`src/rtl/trade_pkg.sv`:
```
`default_nettype none
// ---------------------------------------------------------------------------
// trade_pkg : shared widths, trading limits and the order payload type
// Revision  : 1.0
// ---------------------------------------------------------------------------
package trade_pkg;

    localparam int NUM_STOCKS = 4;
    localparam int STOCK_ID_W = 2;
    localparam int PRICE_W    = 14;
    localparam int QTY_W      = 8;
    localparam int CASH_W     = 24;
    localparam int DROP_W     = 8;
    localparam int LOT_QTY    = 10;
    localparam int MAX_POS    = 200;
    localparam int INIT_CASH  = 100000;
    localparam int COOLDOWN   = 4;
    localparam int FIFO_DEPTH = 4;

    localparam logic SIDE_BUY  = 1'b0;
    localparam logic SIDE_SELL = 1'b1;

    typedef struct packed {
        logic                  side;
        logic [STOCK_ID_W-1:0] stock_id;
        logic [PRICE_W-1:0]    price;
        logic [QTY_W-1:0]      qty;
    } order_t;

    localparam int ORDER_W = $bits(order_t);

    // Product is formed at PRICE_W+QTY_W bits, then zero-extended to cash width
    function automatic logic [CASH_W-1:0] lot_cost(input logic [PRICE_W-1:0] price,
                                                   input logic [QTY_W-1:0]   qty);
        logic [PRICE_W+QTY_W-1:0] prod;
        prod = {{QTY_W{1'b0}}, price} * {{PRICE_W{1'b0}}, qty};
        return {{(CASH_W-PRICE_W-QTY_W){1'b0}}, prod};
    endfunction

endpackage
`default_nettype wire

```
`src/rtl/trade_order_manager_if.sv`:
```
`default_nettype none
// ---------------------------------------------------------------------------
// trade_order_manager_if : signal-in / order-out bundle of the order manager
// Revision               : 1.0
// ---------------------------------------------------------------------------
interface trade_order_manager_if;

    logic                             sig_valid;
    logic                             buy_signal;
    logic                             sell_signal;
    logic [trade_pkg::STOCK_ID_W-1:0] stock_id_in;
    logic [trade_pkg::PRICE_W-1:0]    price_in;

    logic                             order_valid;
    logic                             order_ready;
    logic                             order_side;
    logic [trade_pkg::STOCK_ID_W-1:0] order_stock_id;
    logic [trade_pkg::PRICE_W-1:0]    order_price;
    logic [trade_pkg::QTY_W-1:0]      order_qty;

    logic [trade_pkg::CASH_W-1:0]     cash_balance;
    logic [trade_pkg::DROP_W-1:0]     drop_cnt;

    modport master (
        output sig_valid, buy_signal, sell_signal, stock_id_in, price_in, order_ready,
        input  order_valid, order_side, order_stock_id, order_price, order_qty,
        input  cash_balance, drop_cnt
    );

    modport slave (
        input  sig_valid, buy_signal, sell_signal, stock_id_in, price_in, order_ready,
        output order_valid, order_side, order_stock_id, order_price, order_qty,
        output cash_balance, drop_cnt
    );

endinterface
`default_nettype wire

```
`src/rtl/trade_order_manager_order_fifo.sv`:
```
`default_nettype none
// ---------------------------------------------------------------------------
// order_fifo : show-ahead FIFO, full judged on the registered count
// Revision   : 1.0
// ---------------------------------------------------------------------------
module order_fifo #(
    parameter int DEPTH = 4,
    parameter int WIDTH = 8
) (
    input  wire logic                     clk,
    input  wire logic                     rst,
    input  wire logic                     push,
    input  wire logic [WIDTH-1:0]         push_data,
    input  wire logic                     pop,
    output logic      [WIDTH-1:0]         head_data,
    output logic                          full,
    output logic                          empty,
    output logic      [$clog2(DEPTH):0]   count
);

    localparam int PTR_W = $clog2(DEPTH);
    localparam int CNT_W = PTR_W + 1;

    logic [WIDTH-1:0] mem_q [DEPTH];
    logic [WIDTH-1:0] mem_d [DEPTH];
    logic [PTR_W-1:0] wr_ptr_q, wr_ptr_d;
    logic [PTR_W-1:0] rd_ptr_q, rd_ptr_d;
    logic [CNT_W-1:0] count_q, count_d;
    logic             w_do_push;
    logic             w_do_pop;

    assign full      = (count_q == CNT_W'(DEPTH));
    assign empty     = (count_q == '0);
    assign count     = count_q;
    assign head_data = mem_q[rd_ptr_q];

    assign w_do_push = push && !full;
    assign w_do_pop  = pop && !empty;

    always_comb begin
        mem_d    = mem_q;
        wr_ptr_d = wr_ptr_q;
        rd_ptr_d = rd_ptr_q;
        count_d  = count_q;
        if (w_do_push) begin
            mem_d[wr_ptr_q] = push_data;
            wr_ptr_d        = wr_ptr_q + PTR_W'(1);
        end
        if (w_do_pop) begin
            rd_ptr_d = rd_ptr_q + PTR_W'(1);
        end
        case ({w_do_push, w_do_pop})
            2'b10:   count_d = count_q + CNT_W'(1);
            2'b01:   count_d = count_q - CNT_W'(1);
            default: count_d = count_q;
        endcase
    end

    always_ff @(posedge clk or posedge rst) begin
        if (rst) begin
            for (int i = 0; i < DEPTH; i++) begin
                mem_q[i] <= '0;
            end
            wr_ptr_q <= '0;
            rd_ptr_q <= '0;
            count_q  <= '0;
        end else begin
            mem_q    <= mem_d;
            wr_ptr_q <= wr_ptr_d;
            rd_ptr_q <= rd_ptr_d;
            count_q  <= count_d;
        end
    end

endmodule
`default_nettype wire

```
`src/rtl/trade_order_manager.sv`:
```
`default_nettype none
// ---------------------------------------------------------------------------
// trade_order_manager : applies position/cash/cooldown rules to buy/sell
//                       signals and queues one-lot orders
// Revision            : 1.0
// ---------------------------------------------------------------------------
module trade_order_manager
    import trade_pkg::*;
(
    input  wire logic             clk,
    input  wire logic             rst,
    trade_order_manager_if.slave  bus
);

    localparam int CD_W  = $clog2(COOLDOWN + 1);
    localparam int CNT_W = $clog2(FIFO_DEPTH) + 1;

    logic [QTY_W-1:0]      pos_q  [NUM_STOCKS];
    logic [QTY_W-1:0]      pos_d  [NUM_STOCKS];
    logic [CD_W-1:0]       cool_q [NUM_STOCKS];
    logic [CD_W-1:0]       cool_d [NUM_STOCKS];
    logic [CASH_W-1:0]     cash_q, cash_d;
    logic [DROP_W-1:0]     drop_q, drop_d;

    logic [STOCK_ID_W-1:0] w_id;
    logic [CASH_W-1:0]     w_cost;
    logic [QTY_W:0]        w_pos_after_buy;
    logic [CASH_W:0]       w_cash_plus;
    logic                  w_buy_req;
    logic                  w_sell_req;
    logic                  w_buy_ok;
    logic                  w_sell_ok;
    logic                  w_commit;
    order_t                w_push_order;
    order_t                w_head;
    order_t                w_out;

    logic [ORDER_W-1:0]    w_fifo_head;
    logic                  w_fifo_full;
    logic                  w_fifo_empty;
    logic [CNT_W-1:0]      w_fifo_count;

    assign w_id            = bus.stock_id_in;
    assign w_cost          = lot_cost(bus.price_in, QTY_W'(LOT_QTY));
    assign w_pos_after_buy = {1'b0, pos_q[w_id]} + (QTY_W+1)'(LOT_QTY);
    assign w_cash_plus     = {1'b0, cash_q} + {1'b0, w_cost};

    // A simultaneous buy and sell is a conflicting signal and is discarded
    assign w_buy_req  = bus.sig_valid && bus.buy_signal && !bus.sell_signal;
    assign w_sell_req = bus.sig_valid && bus.sell_signal && !bus.buy_signal;

    assign w_buy_ok  = w_buy_req && (cool_q[w_id] == '0)
                       && (w_pos_after_buy <= (QTY_W+1)'(MAX_POS))
                       && (cash_q >= w_cost);
    assign w_sell_ok = w_sell_req && (cool_q[w_id] == '0)
                       && (pos_q[w_id] >= QTY_W'(LOT_QTY));
    assign w_commit  = (w_buy_ok || w_sell_ok) && !w_fifo_full;

    always_comb begin
        w_push_order.side     = w_sell_ok ? SIDE_SELL : SIDE_BUY;
        w_push_order.stock_id = w_id;
        w_push_order.price    = bus.price_in;
        w_push_order.qty      = QTY_W'(LOT_QTY);
    end

    always_comb begin
        for (int i = 0; i < NUM_STOCKS; i++) begin
            pos_d[i]  = pos_q[i];
            cool_d[i] = (cool_q[i] != '0) ? cool_q[i] - CD_W'(1) : cool_q[i];
        end
        cash_d = cash_q;
        drop_d = drop_q;
        if (w_commit) begin
            cool_d[w_id] = CD_W'(COOLDOWN);
            if (w_buy_ok) begin
                pos_d[w_id] = pos_q[w_id] + QTY_W'(LOT_QTY);
                cash_d      = cash_q - w_cost;
            end else begin
                pos_d[w_id] = pos_q[w_id] - QTY_W'(LOT_QTY);
                cash_d      = w_cash_plus[CASH_W] ? '1 : w_cash_plus[CASH_W-1:0];
            end
        end else if (w_buy_ok || w_sell_ok) begin
            drop_d = (drop_q == '1) ? drop_q : drop_q + DROP_W'(1);
        end
    end

    always_ff @(posedge clk or posedge rst) begin
        if (rst) begin
            for (int i = 0; i < NUM_STOCKS; i++) begin
                pos_q[i]  <= '0;
                cool_q[i] <= '0;
            end
            cash_q <= CASH_W'(INIT_CASH);
            drop_q <= '0;
        end else begin
            pos_q  <= pos_d;
            cool_q <= cool_d;
            cash_q <= cash_d;
            drop_q <= drop_d;
        end
    end

    order_fifo #(
        .DEPTH (FIFO_DEPTH),
        .WIDTH (ORDER_W)
    ) u_order_fifo (
        .clk       (clk),
        .rst       (rst),
        .push      (w_commit),
        .push_data (w_push_order),
        .pop       (bus.order_ready),
        .head_data (w_fifo_head),
        .full      (w_fifo_full),
        .empty     (w_fifo_empty),
        .count     (w_fifo_count)
    );

    // Payload is forced to zero whenever there is no head entry
    assign w_head = order_t'(w_fifo_head);
    assign w_out  = w_fifo_empty ? '0 : w_head;

    assign bus.order_valid    = (w_fifo_count != '0);
    assign bus.order_side     = w_out.side;
    assign bus.order_stock_id = w_out.stock_id;
    assign bus.order_price    = w_out.price;
    assign bus.order_qty      = w_out.qty;
    assign bus.cash_balance   = cash_q;
    assign bus.drop_cnt       = drop_q;

endmodule
`default_nettype wire
```
`src/flat_wrapper.sv`:
```
// flat-port wrapper written by rule: the top's interface ports become plain ports
module trade_order_manager_flat import trade_pkg::*;
  (clk, rst, bus_sig_valid, bus_buy_signal, bus_sell_signal, bus_stock_id_in, bus_price_in, bus_order_ready, bus_order_valid, bus_order_side, bus_order_stock_id, bus_order_price, bus_order_qty, bus_cash_balance, bus_drop_cnt);
  trade_order_manager_if bus_i ();
  input  wire logic clk;
  input  wire logic rst;
  input wire logic [$bits(bus_i.sig_valid)-1:0] bus_sig_valid;
  input wire logic [$bits(bus_i.buy_signal)-1:0] bus_buy_signal;
  input wire logic [$bits(bus_i.sell_signal)-1:0] bus_sell_signal;
  input wire logic [$bits(bus_i.stock_id_in)-1:0] bus_stock_id_in;
  input wire logic [$bits(bus_i.price_in)-1:0] bus_price_in;
  input wire logic [$bits(bus_i.order_ready)-1:0] bus_order_ready;
  output wire logic [$bits(bus_i.order_valid)-1:0] bus_order_valid;
  output wire logic [$bits(bus_i.order_side)-1:0] bus_order_side;
  output wire logic [$bits(bus_i.order_stock_id)-1:0] bus_order_stock_id;
  output wire logic [$bits(bus_i.order_price)-1:0] bus_order_price;
  output wire logic [$bits(bus_i.order_qty)-1:0] bus_order_qty;
  output wire logic [$bits(bus_i.cash_balance)-1:0] bus_cash_balance;
  output wire logic [$bits(bus_i.drop_cnt)-1:0] bus_drop_cnt;
  assign bus_i.sig_valid = bus_sig_valid;
  assign bus_i.buy_signal = bus_buy_signal;
  assign bus_i.sell_signal = bus_sell_signal;
  assign bus_i.stock_id_in = bus_stock_id_in;
  assign bus_i.price_in = bus_price_in;
  assign bus_i.order_ready = bus_order_ready;
  assign bus_order_valid = bus_i.order_valid;
  assign bus_order_side = bus_i.order_side;
  assign bus_order_stock_id = bus_i.order_stock_id;
  assign bus_order_price = bus_i.order_price;
  assign bus_order_qty = bus_i.order_qty;
  assign bus_cash_balance = bus_i.cash_balance;
  assign bus_drop_cnt = bus_i.drop_cnt;
  trade_order_manager u_core (.clk(clk), .rst(rst), .bus(bus_i));
endmodule
```
`config.mk`:
```
export PLATFORM = asap7
export DESIGN_NAME = trade_order_manager_flat
export DESIGN_NICKNAME = d
export VERILOG_FILES = /design/src/rtl/trade_pkg.sv /design/src/rtl/trade_order_manager_if.sv /design/src/rtl/trade_order_manager_order_fifo.sv /design/src/rtl/trade_order_manager.sv /design/src/flat_wrapper.sv
export SDC_FILE = /design/constraint.sdc
export NUM_CORES = 1
export LEC_CHECK = 0
export BUFFER_PORTS_ARGS = -buffer_cell BUFx2_ASAP7_75t_R
export CAP_MARGIN = 20
export CORE_UTILIZATION = 60
export CORNER = TC
export CTS_CLUSTER_SIZE = 10
export DETAILED_ROUTE_END_ITERATION = 10
export PLACE_DENSITY = 0.81
export SLEW_MARGIN = 20
export SYNTH_ARGS = -nofsm -noshare
export SYNTH_HDL_FRONTEND = slang
export SYNTH_SLANG_ARGS = --single-unit
export TNS_END_PERCENT = 5
```
`constraint.sdc`:
```
# times in ps, capacitances in fF
create_clock -name clk -period 838 [get_ports clk]
set_clock_uncertainty 5 [all_clocks]
set_input_delay 41.9 -clock clk [delete_from_list [all_inputs] [get_ports clk]]
set_output_delay 41.9 -clock clk [all_outputs]
set_load 1 [all_outputs]
```
==> flow_summary.ini <==
[status]
status = completed

[pwr]
ir_worst_vdd_uv = 2410
p_total_mw = 1.42
p_leak_nw = 135
p_per_area_nw_per_um2 = 7370

[routing]
dr_total_vias = 13414
routedWlPerCell_microns = 2.28
drtIter0Drc = 349
wl_microns = 3770
ant_nets = 0
drc = 0
first_pass_iters = 4
vias_per_cell = 8.11

[setup_path]
end_kind = register
cp-start-kind = register
cp_max_fo = 19
critPathArrivalTime_ps = 800
required_ps = 911
path_class = register to register

[synthesis]
ys_top_cells_by_area = DFFASRHQNx1 (32%), XNOR2x2 (6.0%), NAND2x1 (5.3%)
avgSynthCellArea_sq_um = 0.133
synth_top_area_cell = DFFASRHQNx1
synthFlopType = DFFASRHQNx1
ys_ff_latch = 151
async_flop_share = 1.00
yosysUniqueCellTypes = 50
yosysWarnings = 1
synth_top_area_frac = 0.324
syn_inst = 1331
synth_area_sq_um = 177
seq_area_frac_synth = 0.324

[grt]
track_usage = 0.125
grt_max_degree = 77
grt_overflow = 0
grt_pass1_wl_microns = 5970
grt_pass1_vias = 11758

[place]
pre_cts_ws_ps = 83.7
gp_congestion = 0.557
dp_cells = 1602
dp_hpwl_microns = 2660
port_buffers = 73

[timing]
fin_crit_sh = 0.868
fmax_ghz = 1.37
hold_viol = 0
tns_ps = 0
fin_ws_ps = 111
finalCriticalPeriod_ps = 727
slew_headroom = 0.284
drv_slew = 0
rsz0062_at_grt = false
setup_viol = 0
worstMarginPinSlew_ps = 229

[cells_and_area]
area_delta_synth_final_pct = 9.08
final_nets = 1542
utilization = 0.662
drive_above_1_share = 0.341
finalNonFillerCells = 1653
final_cell_mix = DFFASRHQNx1 (151), TIEHIx1 (151), INVx1 (142)
diodes = 0

[clocking]
cts.clk_slew.worst_paths_ps = 16
cts_tree = built
cts_max_level = 4
cts_sinks = 151
tritoncts.num_buffers = 17
clk_latency_ps = 88
root_buffer = BUFx4
postCtsSetupBuffers = 0
cts_max_path_buffers = 2

[min_path]
worstHoldPathType = input pin to register

[floorplan]
die_w_microns = 19.2
core-area_sq_um = 291
rows = 63
dieArea_sq_um = 367
ios = 80
start_util = 0.606
die_h_microns = 19.2

[run]
maxCapViolCount = 0
logic make-up (layout without fill, tap and decap cells):
group,count (synthesis),after routing,synth area share
compound gates,437,437,0.291
simple gates,389,389,0.203
buf+inv,242,283,0.0835
flops,151,151,0.324
xor+xnor,85,85,0.0773
fa+ha+maj,25,25,0.0211
other cells,2,157,0.000495
final cells by class:
cell class	count	area, sq um
Multi-Input combinational cell	936	105
Fill cell	1534	98.6
Sequential cell	151	57.2
Timing Repair Buffer	106	8.49
Tie cell	157	6.87
Inverter	145	6.42
Clock buffer	25	4.75
Tap cell	126	3.67
Clock inverter	7	0.671
state kept, by name (all words and copies together) (netlist names):
| register | flops |
|---|---|
| u_core.bus.cash_balance | 24 |
| u_core.bus.drop_cnt | 8 |
| u_core.cool_q | 12 |
| u_core.pos_q | 28 |
| u_core.u_order_fifo.count | 3 |
| u_core.u_order_fifo.mem_q | 72 |
| u_core.u_order_fifo.rd_ptr_q | 2 |
| u_core.u_order_fifo.wr_ptr_q | 2 |
synthesized netlist by cell type (3+ instances only):
library cell / instances
AND2x2: 52
AND3x1: 77
AND4x1: 16
AND5x1: 3
AO211x2: 8
AO21x1: 98
AO221x1: 22
AO22x1: 5
AO32x1: 9
AOI211x1: 7
AOI21x1: 53
AOI221x1: 5
AOI22x1: 14
BUFx2: 68
BUFx3: 17
BUFx6f: 8
DFFASRHQNx1: 151
FAx1: 6
INVx1: 143
MAJx2: 19
NAND2x1: 107
NAND2x2: 5
NAND3x1: 4
NOR2x1: 26
OA211x2: 76
OA21x2: 89
OA221x2: 3
OA222x2: 4
OA22x2: 4
OA31x2: 6
OAI21x1: 28
OR2x2: 23
OR3x1: 35
OR4x1: 31
OR5x1: 5
XNOR2x2: 66
XOR2x2: 18
routing by layer:
layer	track usage	share of wire	wire length, microns
M7	0	0	0
M6	0	0	0
M5	0.0259	0.022	82
M4	0.0230	0.12	458
M3	0.265	0.52	1950
M2	0.295	0.34	1270
worst paths after layout:
kind	cells after the start	endpoint	from	slack [ps]
min in group asynchronous	4	u_core.u_order_fifo.mem_q[78]	rst	9
worst max-delay path	17	u_core.u_order_fifo.mem_q[16]	u_core.bus.cash_balance[2]	111
max in group asynchronous	5	u_core.bus.cash_balance[9]	rst	609
worst min register to register	1	u_core.bus.cash_balance[0]	u_core.bus.cash_balance[0]	52
worst max register to register	17	u_core.u_order_fifo.mem_q[16]	u_core.bus.cash_balance[2]	111
worst min-delay path	2	u_core.u_order_fifo.mem_q[66]	bus_price_in[8]	6
through the flow:
step / instance area (sq um) / hold slack [ps]
finish: 193 / 6.02
global route: 193 / 1.36
CTS: 192 / 0.0111
detailed placement: 185 / 51.6
global placement: 185 / 51.6
floorplan: 183 / 48.6
timing repair:
item | 4_1_cts | 5_1_grt
resized for setup | 0 | 0
hold endpoints to repair | 90 | 5
endpoints found under the setup margin | 0 | 0
hold buffers | 14 | 3
worst max-delay path: stages (launching register included):
cell and delay [ps]:
DFFASRHQNx1 87, OR2x2 36, OA211x2 37, AO221x1 37
AND2x2 24, MAJx2 29, FAx1 30, INVx1 19
MAJx2 35, OA221x2 33, OA21x2 28, OR5x1 54
AO211x2 37, AO21x2 30, AO21x1 61, BUFx3 57
OR4x1 46, OA21x2 21
where the power goes:
part	switching, mW	internal [mW]	leakage [nW]
sequential	0.0916	0.342	27.6
clock	0.0872	0.120	7.79
combinational	0.368	0.412	99.6
Power figures use the tool's default switching activity.
